==> src/rtl/demux1to2_if.sv <==
// Beat-level handshake bundle for the 1-to-2 packet demultiplexer.
// The slave modport is the demux's view; the master modport is the source/sink environment's view.
interface demux1to2_if #(
  parameter int WIDTH = 8
);
  logic [WIDTH-1:0] data_i;
  logic             valid_i;
  logic             last_i;
  logic             sel_i;
  logic             ready_o;
  logic [WIDTH-1:0] a_o;
  logic             a_valid_o;
  logic             a_last_o;
  logic             a_ready_i;
  logic [WIDTH-1:0] b_o;
  logic             b_valid_o;
  logic             b_last_o;
  logic             b_ready_i;

  modport slave (
    input  data_i, valid_i, last_i, sel_i, a_ready_i, b_ready_i,
    output ready_o, a_o, a_valid_o, a_last_o, b_o, b_valid_o, b_last_o
  );

  modport master (
    output data_i, valid_i, last_i, sel_i, a_ready_i, b_ready_i,
    input  ready_o, a_o, a_valid_o, a_last_o, b_o, b_valid_o, b_last_o
  );
endinterface

==> src/rtl/demux1to2.sv <==
// Packet-aware 1-to-2 demux: a packet's first beat picks channel A/B, later beats follow until last.
// Optional per-channel 16-bit output-transfer counters when DEMUX1TO2_CNT_EN is defined.
module demux1to2 #(
  parameter int WIDTH = 8
) (
  input  logic        clk_i,
  input  logic        rst_ni,
  demux1to2_if.slave  bus
`ifdef DEMUX1TO2_CNT_EN
  ,
  output logic [15:0] cnt_a_o,
  output logic [15:0] cnt_b_o
`endif
);

  typedef enum logic [1:0] {
    ST_IDLE   = 2'd0,
    ST_LOCK_A = 2'd1,
    ST_LOCK_B = 2'd2
  } state_t;

  state_t           r_state;
  state_t           w_state_next;

  // Index 0 is channel A, index 1 is channel B.
  logic [1:0]       r_valid;
  logic [1:0]       r_last;
  logic [WIDTH-1:0] r_data [2];
  logic [1:0]       w_sink_rdy;
  logic [1:0]       w_free;
  logic [1:0]       w_load;
  logic             w_tgt_b;
  logic             w_ready;
  logic             w_accept;

  assign w_sink_rdy = {bus.b_ready_i, bus.a_ready_i};
  assign w_tgt_b    = (r_state == ST_LOCK_B) || ((r_state == ST_IDLE) && bus.sel_i);

  genvar gi;
  generate
    for (gi = 0; gi < 2; gi++) begin : g_free
      assign w_free[gi] = !r_valid[gi] || w_sink_rdy[gi];
    end
  endgenerate

  // Gated by rst_ni so the source sees no acceptance while reset is held.
  assign w_ready   = rst_ni && (w_tgt_b ? w_free[1] : w_free[0]);
  assign w_accept  = bus.valid_i && w_ready;
  assign w_load[0] = w_accept && !w_tgt_b;
  assign w_load[1] = w_accept && w_tgt_b;

  always_ff @(posedge clk_i or negedge rst_ni) begin
    if (!rst_ni) begin
      r_state <= ST_IDLE;
    end else begin
      r_state <= w_state_next;
    end
  end

  always_comb begin
    w_state_next = r_state;
    if (w_accept) begin
      case (r_state)
        ST_IDLE: begin
          if (!bus.last_i) begin
            w_state_next = bus.sel_i ? ST_LOCK_B : ST_LOCK_A;
          end
        end
        ST_LOCK_A, ST_LOCK_B: begin
          if (bus.last_i) begin
            w_state_next = ST_IDLE;
          end
        end
        default: w_state_next = ST_IDLE;
      endcase
    end
  end

  // Data/last only move on a load, so they stay stable while stalled and after draining.
  always_ff @(posedge clk_i or negedge rst_ni) begin
    if (!rst_ni) begin
      r_valid <= '0;
      r_last  <= '0;
      for (int i = 0; i < 2; i++) begin
        r_data[i] <= '0;
      end
    end else begin
      for (int i = 0; i < 2; i++) begin
        if (w_load[i]) begin
          r_valid[i] <= 1'b1;
          r_last[i]  <= bus.last_i;
          r_data[i]  <= bus.data_i;
        end else if (w_sink_rdy[i]) begin
          r_valid[i] <= 1'b0;
        end
      end
    end
  end

  assign bus.ready_o   = w_ready;
  assign bus.a_o       = r_data[0];
  assign bus.a_valid_o = r_valid[0];
  assign bus.a_last_o  = r_last[0];
  assign bus.b_o       = r_data[1];
  assign bus.b_valid_o = r_valid[1];
  assign bus.b_last_o  = r_last[1];

`ifdef DEMUX1TO2_CNT_EN
  logic [15:0] r_cnt [2];

  always_ff @(posedge clk_i or negedge rst_ni) begin
    if (!rst_ni) begin
      for (int i = 0; i < 2; i++) begin
        r_cnt[i] <= '0;
      end
    end else begin
      for (int i = 0; i < 2; i++) begin
        if (r_valid[i] && w_sink_rdy[i]) begin
          r_cnt[i] <= r_cnt[i] + 16'd1;
        end
      end
    end
  end

  assign cnt_a_o = r_cnt[0];
  assign cnt_b_o = r_cnt[1];
`endif

endmodule

==> src/flat_wrapper.sv <==
// flat-port wrapper written by rule: the top's interface ports become plain ports
module demux1to2_flat 
#(
  parameter int WIDTH = 8
)
  (clk_i, rst_ni, bus_data_i, bus_valid_i, bus_last_i, bus_sel_i, bus_a_ready_i, bus_b_ready_i, bus_ready_o, bus_a_o, bus_a_valid_o, bus_a_last_o, bus_b_o, bus_b_valid_o, bus_b_last_o);
  demux1to2_if #(.WIDTH(WIDTH)) bus_i ();
  input  logic clk_i;
  input  logic rst_ni;
  input wire logic [$bits(bus_i.data_i)-1:0] bus_data_i;
  input wire logic [$bits(bus_i.valid_i)-1:0] bus_valid_i;
  input wire logic [$bits(bus_i.last_i)-1:0] bus_last_i;
  input wire logic [$bits(bus_i.sel_i)-1:0] bus_sel_i;
  input wire logic [$bits(bus_i.a_ready_i)-1:0] bus_a_ready_i;
  input wire logic [$bits(bus_i.b_ready_i)-1:0] bus_b_ready_i;
  output wire logic [$bits(bus_i.ready_o)-1:0] bus_ready_o;
  output wire logic [$bits(bus_i.a_o)-1:0] bus_a_o;
  output wire logic [$bits(bus_i.a_valid_o)-1:0] bus_a_valid_o;
  output wire logic [$bits(bus_i.a_last_o)-1:0] bus_a_last_o;
  output wire logic [$bits(bus_i.b_o)-1:0] bus_b_o;
  output wire logic [$bits(bus_i.b_valid_o)-1:0] bus_b_valid_o;
  output wire logic [$bits(bus_i.b_last_o)-1:0] bus_b_last_o;
  assign bus_i.data_i = bus_data_i;
  assign bus_i.valid_i = bus_valid_i;
  assign bus_i.last_i = bus_last_i;
  assign bus_i.sel_i = bus_sel_i;
  assign bus_i.a_ready_i = bus_a_ready_i;
  assign bus_i.b_ready_i = bus_b_ready_i;
  assign bus_ready_o = bus_i.ready_o;
  assign bus_a_o = bus_i.a_o;
  assign bus_a_valid_o = bus_i.a_valid_o;
  assign bus_a_last_o = bus_i.a_last_o;
  assign bus_b_o = bus_i.b_o;
  assign bus_b_valid_o = bus_i.b_valid_o;
  assign bus_b_last_o = bus_i.b_last_o;
  demux1to2 #(.WIDTH(WIDTH)) u_core (.clk_i(clk_i), .rst_ni(rst_ni), .bus(bus_i));
endmodule
==> config.mk <==
export PLATFORM = ihp-sg13g2
export DESIGN_NAME = demux1to2_flat
export DESIGN_NICKNAME = d
export VERILOG_FILES = /design/src/rtl/demux1to2_if.sv /design/src/rtl/demux1to2.sv /design/src/flat_wrapper.sv
export SDC_FILE = /design/constraint.sdc
export NUM_CORES = 1
export LEC_CHECK = 0
export BUFFER_PORTS_ARGS = -buffer_cell sg13g2_buf_2
export CAP_MARGIN = 10
export CORE_AREA = 35 35 98 101
export CTS_BUF_LIST = sg13g2_buf_16
export DETAILED_ROUTE_END_ITERATION = 7
export DIE_AREA = 0 0 133 136
export PLACE_DENSITY = 0.76
export SYNTH_ARGS = -nofsm -noshare
export SYNTH_HDL_FRONTEND = slang
export SYNTH_SLANG_ARGS = --single-unit
export TNS_END_PERCENT = 50
==> constraint.sdc <==
create_clock -name clk_i -period 3.11 [get_ports clk_i]
set_clock_uncertainty 0.2 [all_clocks]
set_input_delay 0.311 -clock clk_i [delete_from_list [all_inputs] [get_ports clk_i]]
set_output_delay 0.311 -clock clk_i [all_outputs]
set_load 0.02 [all_outputs]
==> impl_metrics.env, run 1 <==
export IMPL_synth_area_leaders="dfrbpq_1 (64%), mux2_1 (19%), o21ai_1 (1.6%)"
export IMPL_cp_start_kind="input port"
export IMPL_period_needed_ns=1.65
export IMPL_antenna_found_initial=0
export IMPL_path_delay_family="simple AND/OR/NAND/NOR gates"
export IMPL_drv_cap=0
export IMPL_wl_metal4_um=5
export IMPL_rr_worst_depth=4
export IMPL_tapCellCount=0
export IMPL_synthDistinctLibCells=23
export IMPL_grt_first_pass_wirelength_mm=5.29
export IMPL_synth_comb_area_leader="multiplexers"
export IMPL_avgSynthCellArea_um2=24.5
export IMPL_synth_compound_area_frac=0.0354
export IMPL_power_leakage_nw=116
export IMPL_grt_overflow=0
export IMPL_slowest_stage="nor4_1"
export IMPL_synth_xor_area_frac=0
export IMPL_final_cell_mix="buf_2 (35), dfrbpq_1 (22), mux2_1 (18)"
export IMPL_worstSetupPathType="in2reg"
export IMPL_io_pins=36
export IMPL_status="finished, final reports clean"
export IMPL_first_pass_iters=4
export IMPL_setup_tns_ns=0
export IMPL_clockBufferDepth=2
export IMPL_fill_cells=188
export IMPL_post_cts_setup_buffer_count=0
export IMPL_cts_hold_buf=0
export IMPL_irDropWorstVdd_mv=1.21
export IMPL_die_w_um=133
export IMPL_drc=0
export IMPL_cp_cell_sequence="buf_2 -> nand2_2 -> nor4_1 -> buf_1 -> mux2_1"
export IMPL_max_slew_margin=0.758
export IMPL_synthMuxAreaShare=0.193
export IMPL_critical_path_max_stage_delay_ns=0.50
export IMPL_yosys_area_top_type="dfrbpq_1"
export IMPL_drv_fanout=0
export IMPL_hold_viol=0
export IMPL_metal3_wirelength_mm=1.72
export IMPL_synthSimpleGateAreaFrac=0.115
export IMPL_worstHoldPathType="reg2reg"
export IMPL_finalMaxSlewViolations=0
export IMPL_cp_end_kind="register"
export IMPL_syn_nets=84
export IMPL_vias_per_cell=5.51
export IMPL_numCtsBuffers=5
export IMPL_p_per_area_mw_per_mm2=530
export IMPL_nets=129
export IMPL_core_region_area_mm2=0.00380
export IMPL_layout_commonest_cell="buf_2"
export IMPL_dieArea_mm2=0.0181
export IMPL_clockRootBuffer="buf_16"
export IMPL_grt_use_total=0.0280
export IMPL_dp_cells=107
export IMPL_cts_tree="built"
export IMPL_netlist_area_leader_share=0.637
export IMPL_drtIter0Drc=14
export IMPL_wl_metal2_mm=1.94
export IMPL_worst_path_buf_inv=2
export IMPL_worst_slew_pin_slew_ns=0.606
export IMPL_ys_warn_count=1
export IMPL_portBuffers=35
export IMPL_instances_no_fill=114
export IMPL_whs_path_depth=1
export IMPL_arrival_ns=1.46
export IMPL_drive_gt1_frac=0.368
export IMPL_required_ns=2.92
export IMPL_ys_seq_area_frac=0.637
export IMPL_htree_levels=2
export IMPL_die_h_um=136
export IMPL_fin_crit_sh=0.530
export IMPL_grt_max_degree=9
export IMPL_finalWirelength_mm=3.66
export IMPL_row_count=16
export IMPL_area_delta_synth_final_pct=33.5
export IMPL_clock_fmax_mhz=606
export IMPL_setup_viol=0
export IMPL_grt_pass1_vias=707
export IMPL_cts_clk_slew_worst_paths_ns=0.02
export IMPL_clk_latency_ns=0.13
export IMPL_crit_fanout=8
export IMPL_grt_setup_unrepaired="false"
export IMPL_antennaDiodeCount=0
export IMPL_gp_congestion=0.512
export IMPL_cp_depth=5
export IMPL_ant_nets=0
export IMPL_hpwlAfterDp_mm=3.11
export IMPL_synth_cells=69
export IMPL_routed_via_count=628
export IMPL_start_util=0.445
export IMPL_wl_per_cell_um=32.1
export IMPL_syn_area_mm2=0.00169
export IMPL_numClockSinks=22
export IMPL_cts_resized=0
export IMPL_hold_ws_ns=0.112
export IMPL_ys_ff_latch=22
-- registers in the layout, indices dropped and copies added, names as in the netlist --
signal and flops:
u_core.r_last 2, u_core.r_state 2, u_core.bus.b_o 8, u_core.bus.a_o 8, u_core.r_valid 2
-- worst register-to-register path, delay by kind of cell, from the launching register on --
family                 cells  stage delay [ns]
muxes                      1             0.20
buffers and inverters      1             0.29
DFF                        1             0.22
and+or+nand+nor            2             0.58
-- path summary, 6_finish.rpt --
check | from | end | slack [ns]
max in group asynchronous | rst_ni | u_core.r_valid[0] | 2.03
hold / removal | u_core.bus.b_o[2] | u_core.bus.b_o[2] | 0.11
hold reg to reg | u_core.bus.b_o[2] | u_core.bus.b_o[2] | 0.11
setup / recovery | rst_ni | u_core.bus.b_o[7] | 1.46
min in group asynchronous | rst_ni | u_core.bus.b_o[4] | 0.39
setup reg to reg | u_core.r_state[1] | u_core.bus.b_o[7] | 1.50
-- final cells by class --
| cell class | instances | area, um^2 | share of cell area |
|---|---|---|---|
| Timing Repair Buffer | 40 | 354 | 0.157 |
| Inverter | 2 | 10.9 | 0.00482 |
| Multi-Input combinational cell | 43 | 581 | 0.257 |
| Clock buffer | 5 | 227 | 0.100 |
| Clock inverter | 2 | 10.9 | 0.00482 |
| Sequential cell | 22 | 1080 | 0.477 |
-- synthesized netlist by cell type --
library cell,instances
o21ai_1,3
dfrbpq_1,22
nand2_2,1
and3_1,1
nand2b_1,1
nor2_1,2
or2_1,3
nor3_1,1
and2_1,1
a21oi_1,2
or3_1,1
nand4_1,1
nor2b_2,1
nand3_1,1
nor2b_1,2
mux2_1,18
a221oi_1,1
nand3b_1,1
inv_1,2
or4_1,1
nor4_1,1
buf_4,1
buf_2,1
-- metrics by stage --
stage / setup slack, ns / total power (W) / utilization / instance area [um^2]
after CTS: 1.44 / 0.00122 / 0.594 / 2260
after global placement: 1.35 / 0.000884 / 0.532 / 2020
after global routing: 1.38 / 0.00125 / 0.594 / 2260
final: 1.46 / 0.00120 / 0.594 / 2260
after floorplan: 1.92 / 0.000752 / - / 1690
after detailed placement: 1.33 / 0.000891 / 0.532 / 2020
-- layer usage --
layer,GRT usage,share of wire,up-vias
Metal5,0,0,-
Metal4,0,0.0014,0
Metal3,0.0487,0.47,2
Metal2,0.0652,0.53,273
Metal1,-,-,353
-- report_power, final --
group	internal, W	switching [W]
clock network	0.000236	0.0000867
logic	0.000137	0.000142
registers	0.000552	0.0000440
total	0.000924	0.000273
-- logic make-up after synthesis --
| logic type | after synthesis |
|---|---|
| mux | 18 |
| simple gates | 19 |
| buf+inv | 4 |
| compound gates | 6 |
| flops | 22 |
No activity file was read; power rests on OpenSTA's default activity.
==> run 2, diff against run 1 <==
- CORE_AREA: 35 35 98 101 -> not set
- CORE_MARGIN: not set -> 35
- CORE_UTILIZATION: not set -> 44
- DIE_AREA: 0 0 133 136 -> not set
- PLACE_DENSITY: 0.76 -> 0.79
- clock period: 3.11 -> 1.4 ns (I/O delays scaled with it)
==> run 2 against run 1 <==
  * Sequential power grew 120%
  * Register-to-register slack got worse by 1.4 ns
  * Routed wire length decreased by 0.49%
  * Worst hold slack lost 0.11 ns
  * Non-clock buffer count grew 2
  * Die area fell by 3.6%
  * Sequential share of layout area down 0.53 points
==> impl_metrics.env, run 2 (same netlist as run 1, synthesis figures left out) <==
export IMPL_vias_per_cell=5.70
export IMPL_routed_via_count=661
export IMPL_die_w_um=132
export IMPL_cts_clk_slew_worst_paths_ns=0.02
export IMPL_worst_slack_ns=0.120
export IMPL_grt_first_pass_wirelength_mm=5.32
export IMPL_nets=131
export IMPL_grt_setup_unrepaired="false"
export IMPL_clockRootBuffer="buf_16"
export IMPL_numCtsBuffers=5
export IMPL_antenna_found_initial=0
export IMPL_ant_nets=0
export IMPL_r2r_start="u_core.r_state[1]"
export IMPL_start_util=0.482
export IMPL_drtIter0Drc=29
export IMPL_dieArea_mm2=0.0174
export IMPL_row_count=15
export IMPL_grt_use_total=0.0287
export IMPL_worstSetupPathType="reg2reg"
export IMPL_core_region_area_mm2=0.00351
export IMPL_grt_overflow=0
export IMPL_cts_resized=0
export IMPL_htree_levels=2
export IMPL_layout_commonest_cell="buf_2"
export IMPL_fin_crit_sh=0.914
export IMPL_hold_ws_ns=0.00497
export IMPL_seqPwrFrac=0.498
export IMPL_worst_slew_pin_slew_ns=0.208
export IMPL_finalMaxSlewViolations=0
export IMPL_antennaDiodeCount=0
export IMPL_whs_path_depth=2
export IMPL_required_ns=1.21
export IMPL_p_comb_frac=0.235
export IMPL_gp_congestion=0.523
export IMPL_io_pins=36
export IMPL_arrival_ns=1.09
export IMPL_rr_worst_depth=4
export IMPL_clock_fmax_mhz=782
export IMPL_drive_gt1_frac=0.371
export IMPL_regToRegSetupSlack_ns=0.12
export IMPL_tapCellCount=0
export IMPL_hpwlAfterDp_mm=3.10
export IMPL_portBuffers=35
export IMPL_r2r_end="u_core.bus.a_o[4]"
export IMPL_post_cts_setup_buffer_count=0
export IMPL_dpl_worst_slack_ns=0.120
export IMPL_irDropWorstVdd_mv=4.42
export IMPL_cp_start_kind="register"
export IMPL_clk_latency_ns=0.13
export IMPL_p_int_w=0.00205
export IMPL_drc=0
export IMPL_max_slew_margin=0.917
export IMPL_crit_path_end="u_core.bus.a_o[4]"
export IMPL_cts_tree="built"
export IMPL_grt_max_degree=9
export IMPL_design_area_mm2=0.00229
export IMPL_first_pass_iters=2
export IMPL_pwr_share_clk=0.267
export IMPL_wl_per_cell_um=31.4
export IMPL_cts_hold_buf=1
export IMPL_setup_tns_ns=0
export IMPL_worstHoldPathType="in2reg"
export IMPL_p_switching_w=0.000605
export IMPL_crit_start="u_core.r_state[1]"
export IMPL_clockBufferDepth=2
export IMPL_p_per_area_mw_per_mm2=1160
export IMPL_final_cell_mix="buf_2 (36), dfrbpq_1 (22), mux2_1 (18)"
export IMPL_period_needed_ns=1.28
export IMPL_finalWirelength_mm=3.65
export IMPL_drv_fanout=0
export IMPL_hold_viol=0
export IMPL_finalPower_w=0.00266
export IMPL_die_h_um=132
export IMPL_power_leakage_nw=96.2
export IMPL_status="finished, final reports clean"
export IMPL_numClockSinks=22
export IMPL_power_share_switching=0.228
export IMPL_placed_area_mm2=0.00203
export IMPL_crit_fanout=8
export IMPL_grt_pass1_vias=753
export IMPL_setup_viol=0
export IMPL_drv_cap=0
export IMPL_area_delta_synth_final_pct=35.0
export IMPL_cp_end_kind="register"
run 2: cell type report:
class	count	area (um^2)
Clock buffer	5	227
Fill cell	166	1220
Timing Repair Buffer	42	379
Multi-Input combinational cell	43	581
Clock inverter	2	10.9
Inverter	2	10.9
Sequential cell	22	1080
run 2: worst min path at each step:
stage	start	to	slack, ns
5_1_grt	bus_data_i[4]	u_core.bus.b_o[4]	0.005
3_5_place_dp	u_core.bus.b_o[1]	u_core.bus.b_o[1]	0.11
6_report	bus_data_i[0]	u_core.bus.a_o[0]	0.005
2_1_floorplan	rst_ni	u_core.bus.a_o[0]	0.04
3_3_place_gp	u_core.bus.a_o[2]	u_core.bus.a_o[2]	0.11
4_1_cts	bus_data_i[0]	u_core.bus.a_o[0]	0.002
run 2: worst max-delay path, cell delays in order, from the launching register on:
cell and delay (ns):
dfrbpq_1 0.21, or2_1 0.16, a221oi_1 0.20, buf_2 0.21
mux2_1 0.19
run 2: routing by layer:
metal | vias up | part of all wire | routed length (um) | track usage
Metal1 | 358 | - | - | -
Metal3 | 6 | 0.54 | 1950 | 0.0550
Metal2 | 297 | 0.45 | 1660 | 0.0592
Metal5 | - | 0 | 0 | 0
Metal4 | 0 | 0.0093 | 34 | 0.000759
run 2: per-stage QoR:
stage,std cells,util
after floorplan,69,-
final,116,0.651
after global placement,108,0.579
after CTS,116,0.651
after global routing,116,0.651
after detailed placement,108,0.579
run 2: power by group through the flow:
| stage | registers (W) | clock network (W) | logic (W) |
|---|---|---|---|
| 3_3_place_gp | 0.00133 | 0 | 0.000638 |
| 6_report | 0.00133 | 0.000710 | 0.000624 |
| 5_1_grt | 0.00135 | 0.000741 | 0.000676 |
| 2_1_floorplan | 0.00146 | 0 | 0.000213 |
| 4_1_cts | 0.00133 | 0.000719 | 0.000647 |
| 3_5_place_dp | 0.00134 | 0 | 0.000642 |
==> run 3, diff against run 2 <==
- CORE_UTILIZATION: 44 -> 35
- PLACE_DENSITY: 0.79 -> 0.64
- clock period: 1.4 -> 1.55 ns (I/O delays scaled with it)
==> run 3 against run 2 <==
  * Power down 9.7%
  * Clock power shrank 9.7%
  * Critical path depth did not move
  * Via count shrank 2.7%
  * Clock-buffer cell count is the same
  * Design area decreased by 0.48%
  * Flip-flop and latch count did not move
  * Critical endpoint is now u_core.bus.a_o[2]
  * Highest routed layer is now Metal3
==> impl_metrics.env, run 3 (same netlist as run 1, synthesis figures left out) <==
export IMPL_first_pass_iters=3
export IMPL_p_per_area_mw_per_mm2=1060
export IMPL_grt_max_degree=9
export IMPL_finalMaxSlewViolations=0
export IMPL_grt_use_total=0.0266
export IMPL_post_cts_setup_buffer_count=0
export IMPL_power_leakage_nw=152
export IMPL_max_slew_margin=0.905
export IMPL_cts_clk_slew_worst_paths_ns=0.02
export IMPL_dieArea_mm2=0.0195
export IMPL_wl_per_cell_um=32.1
export IMPL_die_w_um=140
export IMPL_cts_resized=0
export IMPL_drtIter0Drc=10
export IMPL_routed_via_count=643
export IMPL_nets=131
export IMPL_cp_start_kind="register"
export IMPL_antenna_found_initial=0
export IMPL_io_pins=36
export IMPL_fin_crit_sh=0.799
export IMPL_dpl_worst_slack_ns=0.292
export IMPL_drive_gt1_frac=0.362
export IMPL_drc=0
export IMPL_grt_overflow=0
export IMPL_tapCellCount=0
export IMPL_finalWirelength_mm=3.73
export IMPL_worst_path_buf_inv=1
export IMPL_vias_per_cell=5.54
export IMPL_numClockSinks=22
export IMPL_cp_cell_sequence="or2_1 -> a221oi_1 -> buf_1 -> mux2_1"
export IMPL_worst_slew_pin_slew_ns=0.239
export IMPL_grt_first_pass_wirelength_mm=5.46
export IMPL_numCtsBuffers=5
export IMPL_htree_levels=2
export IMPL_irDropWorstVdd_mv=6.95
export IMPL_worst_slack_ns=0.312
export IMPL_setup_viol=0
export IMPL_hpwlAfterDp_mm=3.19
export IMPL_cts_hold_buf=0
export IMPL_antennaDiodeCount=0
export IMPL_arrival_ns=1.05
export IMPL_clock_fmax_mhz=808
export IMPL_slowest_stage="dfrbpq_1"
export IMPL_grt_setup_unrepaired="false"
export IMPL_clockRootBuffer="buf_16"
export IMPL_drv_fanout=0
export IMPL_critical_path_max_stage_delay_ns=0.21
export IMPL_hold_viol=0
export IMPL_path_delay_family="flip-flops"
export IMPL_gp_congestion=0.506
export IMPL_cts_tree="built"
export IMPL_worstHoldPathType="in2async"
export IMPL_portBuffers=35
export IMPL_final_cell_mix="buf_2 (35), dfrbpq_1 (22), mux2_1 (18)"
export IMPL_area_delta_synth_final_pct=34.4
export IMPL_start_util=0.381
export IMPL_worstSetupPathType="reg2reg"
export IMPL_core_region_area_mm2=0.00444
export IMPL_drv_cap=0
export IMPL_status="finished, final reports clean"
export IMPL_dp_cells=109
export IMPL_instances_no_fill=116
export IMPL_required_ns=1.36
export IMPL_grt_pass1_vias=752
export IMPL_clk_latency_ns=0.13
export IMPL_layout_commonest_cell="buf_2"
export IMPL_row_count=17
export IMPL_cp_end_kind="register"
export IMPL_clockBufferDepth=2
export IMPL_period_needed_ns=1.24
export IMPL_die_h_um=140
export IMPL_ant_nets=0
export IMPL_setup_tns_ns=0
export IMPL_crit_fanout=6
[run 3: cell types whose count changed in the layout (fill, tap and decap cells not counted)]
cell           change
buf_1              +2
buf_2              -1
dlygate4sd3_1      -1
[run 3: layout make-up]
class / count / area (um^2)
clock buffer: 5 / 227
clock inverter: 2 / 10.9
fill: 260 / 2170
inverter: 2 / 10.9
multi-input combinational: 43 / 581
sequential: 22 / 1080
timing repair buffer: 42 / 368
[run 3: final timing paths]
path / from / end / slack [ns] / cells after the start
min in group clk_i: bus_data_i[6] / u_core.bus.a_o[6] / 0.02 / 2
min reg2reg: u_core.bus.a_o[0] / u_core.bus.a_o[0] / 0.11 / 1
max: u_core.r_state[1] / u_core.bus.a_o[2] / 0.31 / 4
max in group asynchronous: rst_ni / u_core.bus.b_o[7] / 0.65 / 3
min: rst_ni / u_core.r_valid[0] / 0.02 / 1
max reg2reg: u_core.r_state[1] / u_core.bus.a_o[2] / 0.31 / 4
[run 3: per-layer routing]
layer   GRT usage  routed length [um]  vias up
Metal2     0.0585                1830      287
Metal5          0                   0        -
Metal4          0                   0        0
Metal3     0.0485                1900        0
Metal1          -                   -      356
[run 3: metrics by stage]
step           instance area (um^2)  total power, W   util  hold WS, ns
6_report                       2280         0.00240  0.512       0.0166
5_1_grt                        2280         0.00251  0.512       0.0173
4_1_cts                        2280         0.00244  0.512       0.0130
3_5_place_dp                   2040         0.00179  0.459        0.111
3_3_place_gp                   2040         0.00178  0.459        0.107
2_1_floorplan                  1690         0.00151      -       0.0520
[run 3: where the power goes]
group / internal (W) / switching [W] / total [W]
clock network: 0.000473 / 0.000169 / 0.000641
logic: 0.000275 / 0.000292 / 0.000568
registers: 0.00111 / 0.0000871 / 0.00119
